**src/rtl/wb_port_arbiter.sv**
```systemverilog
// Register-file write port arbiter: pipeline writeback vs buffered MDU results.
// MDU results drain into idle WB slots; prolonged denial raises stall_req.
module wb_port_arbiter #(
    parameter int DATA_W     = 32,
    parameter int ADDR_W     = 5,
    parameter int FIFO_DEPTH = 2,
    parameter int STARVE_MAX = 4
) (
    input  logic                        clk,
    input  logic                        rst,
    input  logic                        pipe_wb_en,
    input  logic [ADDR_W-1:0]           pipe_wb_addr,
    input  logic [DATA_W-1:0]           pipe_wb_data,
    input  logic                        mdu_valid,
    input  logic [ADDR_W-1:0]           mdu_addr,
    input  logic [DATA_W-1:0]           mdu_data,
    output logic                        mdu_ready,
    output logic                        rf_we,
    output logic [ADDR_W-1:0]           rf_waddr,
    output logic [DATA_W-1:0]           rf_wdata,
    output logic                        stall_req,
    output logic [$clog2(FIFO_DEPTH):0] fifo_count
);

    localparam int PW = $clog2(FIFO_DEPTH);
    localparam int CW = PW + 1;
    localparam int SW = $clog2(STARVE_MAX + 1);

    logic [ADDR_W-1:0] mem_addr [FIFO_DEPTH];
    logic [DATA_W-1:0] mem_data [FIFO_DEPTH];
    logic [PW-1:0]     wr_ptr;
    logic [PW-1:0]     rd_ptr;
    logic [SW-1:0]     starve_cnt;
    logic [SW-1:0]     starve_nxt;
    logic              pipe_req;
    logic              head_valid;
    logic              push;
    logic              pop;
    logic [ADDR_W-1:0] head_addr;
    logic [DATA_W-1:0] head_data;

    assign mdu_ready  = !rst && (fifo_count < CW'(FIFO_DEPTH));
    assign pipe_req   = pipe_wb_en && (pipe_wb_addr != '0);
    assign head_valid = (fifo_count != '0);
    assign push       = mdu_valid && mdu_ready;
    assign pop        = !pipe_req && head_valid;
    assign head_addr  = mem_addr[rd_ptr];
    assign head_data  = mem_data[rd_ptr];

    // Saturating count of cycles the queued head lost to the pipeline.
    always_comb begin
        starve_nxt = '0;
        if (head_valid && pipe_req) begin
            if (starve_cnt != SW'(STARVE_MAX))
                starve_nxt = starve_cnt + SW'(1);
            else
                starve_nxt = starve_cnt;
        end
    end

    // Result storage; contents are don't-care until pushed.
    always_ff @(posedge clk) begin
        if (push) begin
            mem_addr[wr_ptr] <= mdu_addr;
            mem_data[wr_ptr] <= mdu_data;
        end
    end

    // FIFO pointers and occupancy.
    always_ff @(posedge clk) begin
        if (rst) begin
            wr_ptr     <= '0;
            rd_ptr     <= '0;
            fifo_count <= '0;
        end else begin
            if (push)
                wr_ptr <= wr_ptr + PW'(1);
            if (pop)
                rd_ptr <= rd_ptr + PW'(1);
            if (push && !pop)
                fifo_count <= fifo_count + CW'(1);
            else if (pop && !push)
                fifo_count <= fifo_count - CW'(1);
        end
    end

    // Registered write port: pipeline first, then FIFO head.
    always_ff @(posedge clk) begin
        if (rst) begin
            rf_we    <= 1'b0;
            rf_waddr <= '0;
            rf_wdata <= '0;
        end else if (pipe_req) begin
            rf_we    <= 1'b1;
            rf_waddr <= pipe_wb_addr;
            rf_wdata <= pipe_wb_data;
        end else if (pop) begin
            rf_we    <= (head_addr != '0);
            rf_waddr <= head_addr;
            rf_wdata <= head_data;
        end else begin
            rf_we    <= 1'b0;
        end
    end

    // Starvation tracking and pipeline freeze request.
    always_ff @(posedge clk) begin
        if (rst) begin
            starve_cnt <= '0;
            stall_req  <= 1'b0;
        end else begin
            starve_cnt <= starve_nxt;
            if (starve_nxt == SW'(STARVE_MAX))
                stall_req <= 1'b1;
            else if (pop)
                stall_req <= 1'b0;
        end
    end

endmodule

```
**config.mk**
```make
export PLATFORM = ihp-sg13g2
export DESIGN_NAME = wb_port_arbiter
export DESIGN_NICKNAME = d
export VERILOG_FILES = /design/src/rtl/wb_port_arbiter.sv
export SDC_FILE = /design/constraint.sdc
export NUM_CORES = 1
export LEC_CHECK = 0
export BUFFER_PORTS_ARGS = -buffer_cell sg13g2_buf_2
export CAP_MARGIN = 20
export CORE_UTILIZATION = 28
export CTS_BUF_LIST = sg13g2_buf_4
export DETAILED_ROUTE_END_ITERATION = 10
export MAX_ROUTING_LAYER = Metal4
export SLEW_MARGIN = 10
export SYNTH_ARGS = -nofsm -noshare
export SYNTH_HDL_FRONTEND = slang
export SYNTH_SLANG_ARGS = --single-unit
```
**constraint.sdc**
```tcl
create_clock -name clk -period 2.2 [get_ports clk]
set_input_delay 0.33 -clock clk [delete_from_list [all_inputs] [get_ports clk]]
set_output_delay 0.33 -clock clk [all_outputs]
set_load 0.01 [all_outputs]
```
==> flow_summary.yaml, run 1 <==
routing:
  wl_per_cell_microns: 26.71
  via_count: 3925
  drt-total-wl_mm: 20.41
  via_per_inst: 5.137
  drt_pass1_iterations: 4
  drcViolationCount: 0
  drt_iter0_drc: 198
  ant_nets: 0
yosys:
  syn_avg_cell_area_sq_um: 23.56
  synth_seq_cells: 121
  synthTopCellsByCount: "mux2_1 (148), dfrbpq_1 (121), nand2_1 (57), a21oi_1 (41), nand2_2 (16)"
  synth.area.top_cells: "dfrbpq_1 (55%), mux2_1 (25%), nand2_1 (3.8%)"
  yosysTopAreaCellShare_pct: 54.83
  synth_flop_cell: "dfrbpq_1"
  syn_area_sq_um: 10810
  yosysWarnings: 1
  ys_seq_area_share_pct: 54.83
  syn-instance-count: 459
  yosysMostFrequentCell: "mux2_1"
  synth_top_area_cell: "dfrbpq_1"
  synth_cell_types: 30
floorplanning:
  coreArea_sq_um: 37750
  taps: 0
  initial_core_util_pct: 28.64
  die_w_microns: 231.5
  die_area_sq_um: 53590
  pin_count: 120
  rows: 51
  fp.dieH_microns: 231.5
clocking:
  cts_root_buf: "buf_4"
  cts_hold_buf: 0
  cts_htree_levels: 5
  cts_sinks: 121
  clk_latency_ns: 0.39
  cts.repair.resized: 0
  clockBufferDepth: 3
  cts_tree: "built"
  cts_setup_buffers: 0
  cts_buffers: 49
  path_clk_slew_ns: 0.04
setup_path:
  start_kind: "register"
  crit_type: "register to register"
  critPathArrivalTime_ns: 1.69
  crit_slowest_cell: "dfrbpq_1"
  crit_family: "buffers and inverters"
  cp_slowest_stage_delay_ns: 0.28
  crit_required_ns: 2.46
  crit_top_cell: "buf_1"
  path_buf_inv: 2
  cp_cell_sequence: "or2_1 > buf_1 > buf_1 > mux2_1 > nand2_1 > a21oi_1"
  cp_max_fo: 8
  worstSetupEndpointType: "register"
placed_design:
  place_inst: 708
  port_buffers: 119
  dpl.hpwl_mm: 15.69
  gp_congestion: 0.6403
  place_ws_ns: 0.5885
status:
  outcome: "complete, but fails checks"
  violations: "fanout limit"
timing:
  drv_fanout: 1
  fmax_mhz: 701.7
  slew_headroom_pct: 82.71
  setup_ws_ns: 0.7748
  grt_setup_unrepaired: "no"
  period_minus_slack_ns: 1.425
  setup_violations: 0
  period_share_pct: 64.78
  tightest_slew_ns: 0.4335
  setup_tns_ns: 0
  slew_violations: 0
  finClkSkew_ns: 0.006695
  hold_viol: 0
power_and_ir_drop:
  ir_drop_v: 0.006131
  power_leakage_uw: 1.600
  powerDensity_nw_per_um2: 449.5
job:
  drv_cap: 0
finish:
  fin_cells: 764
  areaGrowthSynthToFinish_pct: 20.94
  drive_gt1_share_pct: 25.39
  nNetsFinal: 837
  diodes: 0
grt:
  grt_antenna_before_repair: 0
  grt_max_degree: 17
  grt_pass1_vias: 4451
  track_usage_pct: 7.157
  grt_pass1_wl_mm: 30.90
  grt_overflow: 0
hold_path:
  hold_class: "input port to register"
logic make-up (layout without fill, tap and decap cells):
| kind of cell | count (synthesis) | in the layout | synth area share (%) |
|---|---|---|---|
| muxes | 148 | 148 | 24.84 |
| other | 1 | 121 | 0.06713 |
| buffers and inverters | 35 | 220 | 7.266 |
| xor gates and xnor gates | 3 | 3 | 0.4028 |
| DFF | 121 | 121 | 54.83 |
| AOI/OAI and AO/OA | 49 | 49 | 4.211 |
| and+or+nand+nor | 102 | 102 | 8.391 |
per-stage QoR:
step	total power (uW)	hold WS, ns	area, sq um	util [%]
6_report	5878	0.1061	13080	34.64
3_5_place_dp	4494	0.2852	12330	32.65
5_1_grt	6159	0.05310	13080	34.64
2_1_floorplan	4321	0.2898	11680	-
3_3_place_gp	4484	0.2967	12330	32.65
4_1_cts	5943	0.08430	13080	34.64
worst register-to-register path: cells and delay by family (launching register included):
kind	cells	stage delay [ns]
simple gates	2	0.26
compound gates	1	0.07
flops	1	0.28
buf+inv	2	0.46
mux	1	0.22
layout make-up:
class                      count  area (sq um)
clock inverter                 7         38.10
timing repair buffer         162          1419
sequential                   121          5928
inverter                       2         10.89
tie                          121         878.2
multi-input combinational    302          4091
clock buffer                  49         711.2
fill                        2460         24680
registers in the layout, indices dropped and copies added (netlist names), named ones only:
| signal | cells |
|---|---|
| fifo_count | 2 |
| mem_addr | 10 |
| mem_data | 64 |
| rd_ptr | 1 |
| rf_waddr | 5 |
| rf_wdata | 32 |
| rf_we | 1 |
| stall_req | 1 |
| starve_cnt | 3 |
| wr_ptr | 1 |
power by group:
group          switching, uW  internal [uW]
clock network            606            819
registers                155           3530
logic                    286            479
total                   1050           4830
layer usage:
metal	GRT usage [%]	up-vias	routed length [microns]
Metal1	-	2185	-
Metal2	11.89	1710	10460
Metal3	9.049	30	9719
Metal4	0	0	233
Metal5	-	-	0
path summary, 6_finish.rpt:
path | cells after the start | startpoint | slack, ns | end
setup / recovery | 6 | fifo_count[1] | 0.77 | rf_wdata[10]
hold / removal | 3 | pipe_wb_data[3] | 0.11 | rf_wdata[3]
setup reg to reg | 6 | fifo_count[1] | 0.77 | rf_wdata[10]
hold reg to reg | 2 | stall_req | 0.29 | stall_req
placed cells by master (no fill, tap or decap), types with 2 or more instances in the layout:
| cell type | n |
|---|---|
| nand3b_1 | 3 |
| nor2_1 | 6 |
| tiehi | 121 |
| nand2_2 | 16 |
| buf_4 | 50 |
| nor2b_1 | 2 |
| dfrbpq_1 | 121 |
| mux2_1 | 148 |
| xnor2_1 | 2 |
| buf_1 | 39 |
| nor4_2 | 2 |
| and3_1 | 2 |
| nand2_1 | 57 |
| inv_1 | 9 |
| buf_2 | 121 |
| nor4_1 | 5 |
| a21oi_1 | 41 |
| o21ai_1 | 4 |
| a22oi_1 | 3 |
| nand2b_1 | 2 |
| nor3_1 | 2 |
(Power assumes the default switching activity.)
==> run 2: changes to the inputs <==
- clock period: 2.2 -> 1.2 ns (I/O delays scaled with it)
==> run 2 against run 1 <==
  * The flow still finishes with violations (fanout limit)
  * Die area did not move
  * Worst setup slack got worse by 0.75 ns
  * Sequential power grew 83%
  * Clock skew rose by 0.0028 ns
  * Count of clock-buffer cells in the layout is the same
  * Combinational power grew 120%
  * Total power grew 88%
  * Final cell count up 11%
  * Utilization grew 4.5 points
  * Via count is 8.9% higher
  * Critical endpoint is now rf_wdata[1]
  * Clock power grew 84%
==> flow_summary.yaml, run 2 (synthesis gave the netlist of run 1 again) <==
routing:
  drcViolationCount: 0
  drt_pass1_iterations: 4
  drt-total-wl_mm: 22.07
  ant_nets: 0
  via_count: 4274
  drt_iter0_drc: 149
  wl_per_cell_microns: 25.94
  via_per_inst: 5.022
finish:
  utilization_pct: 39.09
  stdcell_area_sq_um: 14760
  layout.area.seq_sq_um: 5929
  top_register: "mem_data"
  nNetsFinal: 924
  diodes: 0
  largest_reg_flops: 64
  multiInputGateArea_sq_um: 4091
  fillers: 2321
  drive_gt1_share_pct: 26.44
  areaGrowthSynthToFinish_pct: 36.48
  largestRegisters: "mem_data: 64 flops, rf_wdata: 32 flops, mem_addr: 10 flops"
  final_common_cell: "mux2_1"
  final_cell_mix: "mux2_1 (148), buf_2 (131), tiehi (121)"
setup_path:
  crit-reg2reg-launch: "fifo_count[1]"
  crit_required_ns: 1.46
  crit_slowest_cell: "dlygate4sd3_1"
  cp_max_fo: 7
  cp-startpoint: "pipe_wb_addr[1]"
  r2r_slack_ns: 0.11
  crit_type: "input port to register"
  r2r_end: "mem_data[0][5]"
  worstSetupEndpointType: "register"
  critPathArrivalTime_ns: 1.44
  cp_cell_sequence: "dlygate4sd3_1 > buf_2 > nor4_2 > a21o_2 > buf_8 > buf_2 > buf_8 > nand2_2 > a21oi_1"
  start_kind: "input port"
  cp_slowest_stage_delay_ns: 0.37
  r2r_cells: 5
  crit_path_end: "rf_wdata[1]"
placed_design:
  place_area_sq_um: 12700
  dpl.hpwl_mm: 16.10
  port_buffers: 119
  gp_congestion: 0.6316
timing:
  hold_viol: 0
  drv_fanout: 1
  slew_violations: 0
  finClkSkew_ns: 0.009472
  slew_headroom_pct: 90.33
  tightest_slew_ns: 0.2426
  period_minus_slack_ns: 1.176
  period_share_pct: 98.04
  fmax_mhz: 850.0
  setup_violations: 0
status:
  violations: "fanout limit"
  outcome: "complete, but fails checks"
power_and_ir_drop:
  power_leakage_uw: 1.541
  powerDensity_nw_per_um2: 749.5
  swShare_pct: 17.96
  pwr-share-seq_pct: 61.1
  clockPowerShare_pct: 23.7
  ir_drop_v: 0.008716
  p_int_uw: 9073
  power_frac_comb_pct: 15.2
  p_switching_uw: 1986
clocking:
  cts_root_buf: "buf_4"
  cts_tree: "built"
  clockBufferDepth: 3
  clk_latency_ns: 0.39
  path_clk_slew_ns: 0.04
  cts_htree_levels: 5
  cts_buffers: 49
  cts_sinks: 121
floorplanning:
  initial_core_util_pct: 28.64
  die_w_microns: 231.5
  pin_count: 120
  die_area_sq_um: 53590
  taps: 0
  fp.dieH_microns: 231.5
  coreArea_sq_um: 37750
  rows: 51
grt:
  grt_max_degree: 17
  grt_overflow: 0
  grt_use_metal4_pct: 0
  gr-max-usage-layer: "Metal2"
  use_metal3_pct: 9.339
  track_usage_pct: 7.655
  use_metal2_pct: 13.15
  grt_pass1_vias: 4869
  grt_pass1_wl_mm: 33.82
  grt_antenna_before_repair: 0
hold_path:
  hold_depth: 2
  hold_class: "register to register"
job:
  drv_cap: 0
-- run 2: cell types whose count changed in the layout (fill, tap and decap cells not counted), sizes merged --
cell         change
dlygate4sd3     +79
buf              +8
-- run 2: how the worst min path moves through the flow --
stage                          start      endpoint  slack, ns
floorplan            pipe_wb_data[0]   rf_wdata[0]       0.29
global placement           stall_req     stall_req       0.29
detailed placement         stall_req     stall_req       0.29
CTS                       pipe_wb_en   rf_waddr[2]     0.0004
global route        pipe_wb_data[26]  rf_wdata[26]       0.26
finish                     stall_req     stall_req       0.29
-- run 2: area by class of cell --
type	count	area share (%)
tie	121	5.951
inverter	2	0.07377
clock buffer	49	4.820
sequential	121	40.18
timing repair buffer	249	20.99
multi-input combinational	302	27.73
clock inverter	7	0.2582
-- run 2: per-layer routing --
metal   vias up  routed length (microns)  part of all wire, %
Metal1     2365                        -                    -
Metal2     1877                    11880                   54
Metal3       32                    10030                   45
Metal4        0                      158                 0.72
Metal5        -                        0                    0
-- run 2: stage by stage --
stage	total power, uW	hold slack (ns)	setup slack [ns]	std cells	TNS, ns
2_1_floorplan	7922	0.2857	0.2395	579	0
3_3_place_gp	8301	0.2857	0.06574	714	0
3_5_place_dp	8334	0.2913	0.03208	714	0
4_1_cts	11140	0.0003653	0.05991	848	0
5_1_grt	11570	0.2624	-0.001978	851	-0.002854
6_report	11060	0.2910	0.02352	851	0
-- run 2: repair_timing --
| item | CTS | global route |
|---|---|---|
| hold buffers | 78 | 1 |
| gates resized for setup | 0 | 1 |
| setup endpoints to repair | 0 | 7 |
| setup buffers | 0 | 2 |
| endpoints found under the hold margin | 113 | 2 |
-- run 2: worst max-delay path, delay by kind of cell --
family	cells	cell delay, ns
buffers and inverters	5	0.73
AND/OR/NAND/NOR	2	0.22
AO/OA/AOI/OAI	2	0.30
-- run 2: power by group through the flow --
stage          Sequential (uW)  Combinational, uW  Clock [uW]
2_1_floorplan             6730               1190           0
3_3_place_gp              6800               1500           0
3_5_place_dp              6820               1510           0
4_1_cts                   6770               1690        2690
5_1_grt                   6820               1830        2920
6_report                  6750               1680        2630
==> run 3: changes to the inputs <==
--- a/config.mk
+++ b/config.mk
@@ -8,3 +8,2 @@
 export BUFFER_PORTS_ARGS = -buffer_cell sg13g2_buf_2
-export CAP_MARGIN = 20
 export CORE_UTILIZATION = 28
==> constraint.sdc (replaced) <==
create_clock -name clk -period 1.2 [get_ports clk]
set_input_delay 0.06 -clock clk [delete_from_list [all_inputs] [get_ports clk]]
set_output_delay 0.06 -clock clk [all_outputs]
set_load 0.01 [all_outputs]
==> run 3 against run 2 <==
  * The run still ends with fanout limit unresolved
  * Hold slack worse by 0.080 ns
  * Via count shrank 1.1%
  * Sequential power barely moved
  * Non-clock buffer count fell by 1
  * Clock skew about the same
  * Global-route usage shrank 0.21 points
  * First-iteration DRC count decreased by 13%
  * Wire length fell by 2.7%
  * Largest cell class unchanged
  * Largest power group unchanged
  * Highest routed layer unchanged
==> flow_summary.yaml, run 3 (synthesis gave the netlist of run 1 again) <==
finish:
  largestRegisters: "mem_data: 64 flops, rf_wdata: 32 flops, mem_addr: 10 flops"
  diodes: 0
  areaGrowthSynthToFinish_pct: 35.34
  drive_gt1_share_pct: 26.00
  top_register: "mem_data"
  final_common_cell: "mux2_1"
  fillers: 2307
  fin_cells: 850
  final_cell_mix: "mux2_1 (148), buf_2 (134), dfrbpq_1 (121), tiehi (121), dlygate4sd3_1 (78)"
  layout.area.seq_sq_um: 5928
  nNetsFinal: 923
  multiInputGateArea_sq_um: 4091
  largest_reg_flops: 64
  stdcell_area_sq_um: 14630
floorplanning:
  taps: 0
  die_w_microns: 231.5
  fp.dieH_microns: 231.5
  rows: 51
  coreArea_sq_um: 37750
  die_area_sq_um: 53590
  initial_core_util_pct: 28.64
  pin_count: 120
setup_path:
  cp_max_fo: 8
  crit_family: "buffers and inverters"
  path_buf_inv: 2
  crit_type: "register to register"
  critPathArrivalTime_ns: 1.36
  worstSetupEndpointType: "register"
  crit_required_ns: 1.46
  cp_cell_sequence: "or2_1 > buf_8 > buf_1 > mux2_1 > nand2_2 > a21oi_1"
  cp_slowest_stage_delay_ns: 0.25
  start_kind: "register"
  crit_slowest_cell: "dfrbpq_1"
routing:
  drcViolationCount: 0
  drt-total-wl_mm: 21.48
  wl_per_cell_microns: 25.27
  ant_nets: 0
  via_count: 4228
  drt_iter0_drc: 130
  via_per_inst: 4.974
  drt_pass1_iterations: 4
clocking:
  cts_htree_levels: 5
  cts_sinks: 121
  cts.repair.resized: 0
  clk_latency_ns: 0.39
  cts_buffers: 49
  cts_setup_buffers: 0
  clockBufferDepth: 3
  cts_root_buf: "buf_4"
  path_clk_slew_ns: 0.04
  cts_tree: "built"
  cts_hold_buf: 78
power_and_ir_drop:
  pwr-share-seq_pct: 61.3
  p_int_uw: 9050
  powerDensity_nw_per_um2: 752.9
  p_switching_uw: 1966
  swShare_pct: 17.84
  power_frac_comb_pct: 14.9
  ir_drop_v: 0.009642
  clockPowerShare_pct: 23.8
  power_leakage_uw: 1.548
grt:
  grt_max_degree: 17
  grt_pass1_wl_mm: 32.93
  grt_pass1_vias: 4840
  grt_overflow: 0
  track_usage_pct: 7.445
  grt_antenna_before_repair: 0
status:
  violations: "fanout limit"
  outcome: "complete, but fails checks"
timing:
  slew_violations: 0
  grt_setup_unrepaired: "no"
  hold_viol: 0
  setup_ws_ns: 0.1016
  finClkSkew_ns: 0.009000
  setup_tns_ns: 0
  slew_headroom_pct: 89.23
  fmax_mhz: 910.4
  fin_hold_ws_ns: 0.2109
  tightest_slew_ns: 0.2699
  setup_violations: 0
  drv_fanout: 1
  period_minus_slack_ns: 1.098
  period_share_pct: 91.54
placed_design:
  place_area_sq_um: 12610
  place_ws_ns: 0.08671
  port_buffers: 119
  place_inst: 716
  gp_congestion: 0.6314
  dpl.hpwl_mm: 16.14
hold_path:
  hold_class: "input port to register"
job:
  drv_cap: 0
-- run 3: final cells by class --
type                       instances  area share (%)
clock buffer                      49           4.861
clock inverter                     7          0.2604
inverter                           2         0.07440
multi-input combinational        302           27.96
sequential                       121           40.51
tie                              121           6.001
timing repair buffer             248           20.33
-- run 3: layer usage --
metal	share of wire, %	routed length [microns]	up-vias	GRT usage [%]
Metal5	0	0	-	-
Metal3	45	9662	41	8.860
Metal4	1.1	237	0	0
Metal2	54	11580	1829	13.08
Metal1	-	-	2358	-
-- run 3: final timing paths --
path / start / endpoint / slack, ns / cells past startpoint
setup / recovery: fifo_count[1] / rf_wdata[20] / 0.10 / 6
hold / removal: rst / register / 0.21 / 3
setup reg to reg: fifo_count[1] / rf_wdata[20] / 0.10 / 6
hold reg to reg: stall_req / stall_req / 0.29 / 2
-- run 3: worst reg2reg max path, delay by kind of cell (launching register included) --
| family | cells | stage delay, ns |
|---|---|---|
| buffers and inverters | 2 | 0.26 |
| flip-flops | 1 | 0.25 |
| multiplexers | 1 | 0.21 |
| AND/OR/NAND/NOR | 2 | 0.20 |
| AO/OA/AOI/OAI | 1 | 0.05 |
-- run 3: power groups by stage --
| stage | Clock [uW] | Sequential, uW | Combinational, uW |
|---|---|---|---|
| after floorplan | 0 | 6730 | 1190 |
| after global placement | 0 | 6810 | 1480 |
| after detailed placement | 0 | 6820 | 1490 |
| after CTS | 2690 | 6770 | 1660 |
| after global routing | 2900 | 6820 | 1800 |
| final | 2620 | 6750 | 1640 |
-- run 3: through the flow --
| stage | total power, uW | util [%] |
|---|---|---|
| 6_report | 11020 | 38.76 |
| 2_1_floorplan | 7922 | - |
| 3_5_place_dp | 8309 | 33.40 |
| 4_1_cts | 11110 | 38.76 |
| 5_1_grt | 11510 | 38.76 |
| 3_3_place_gp | 8291 | 33.40 |
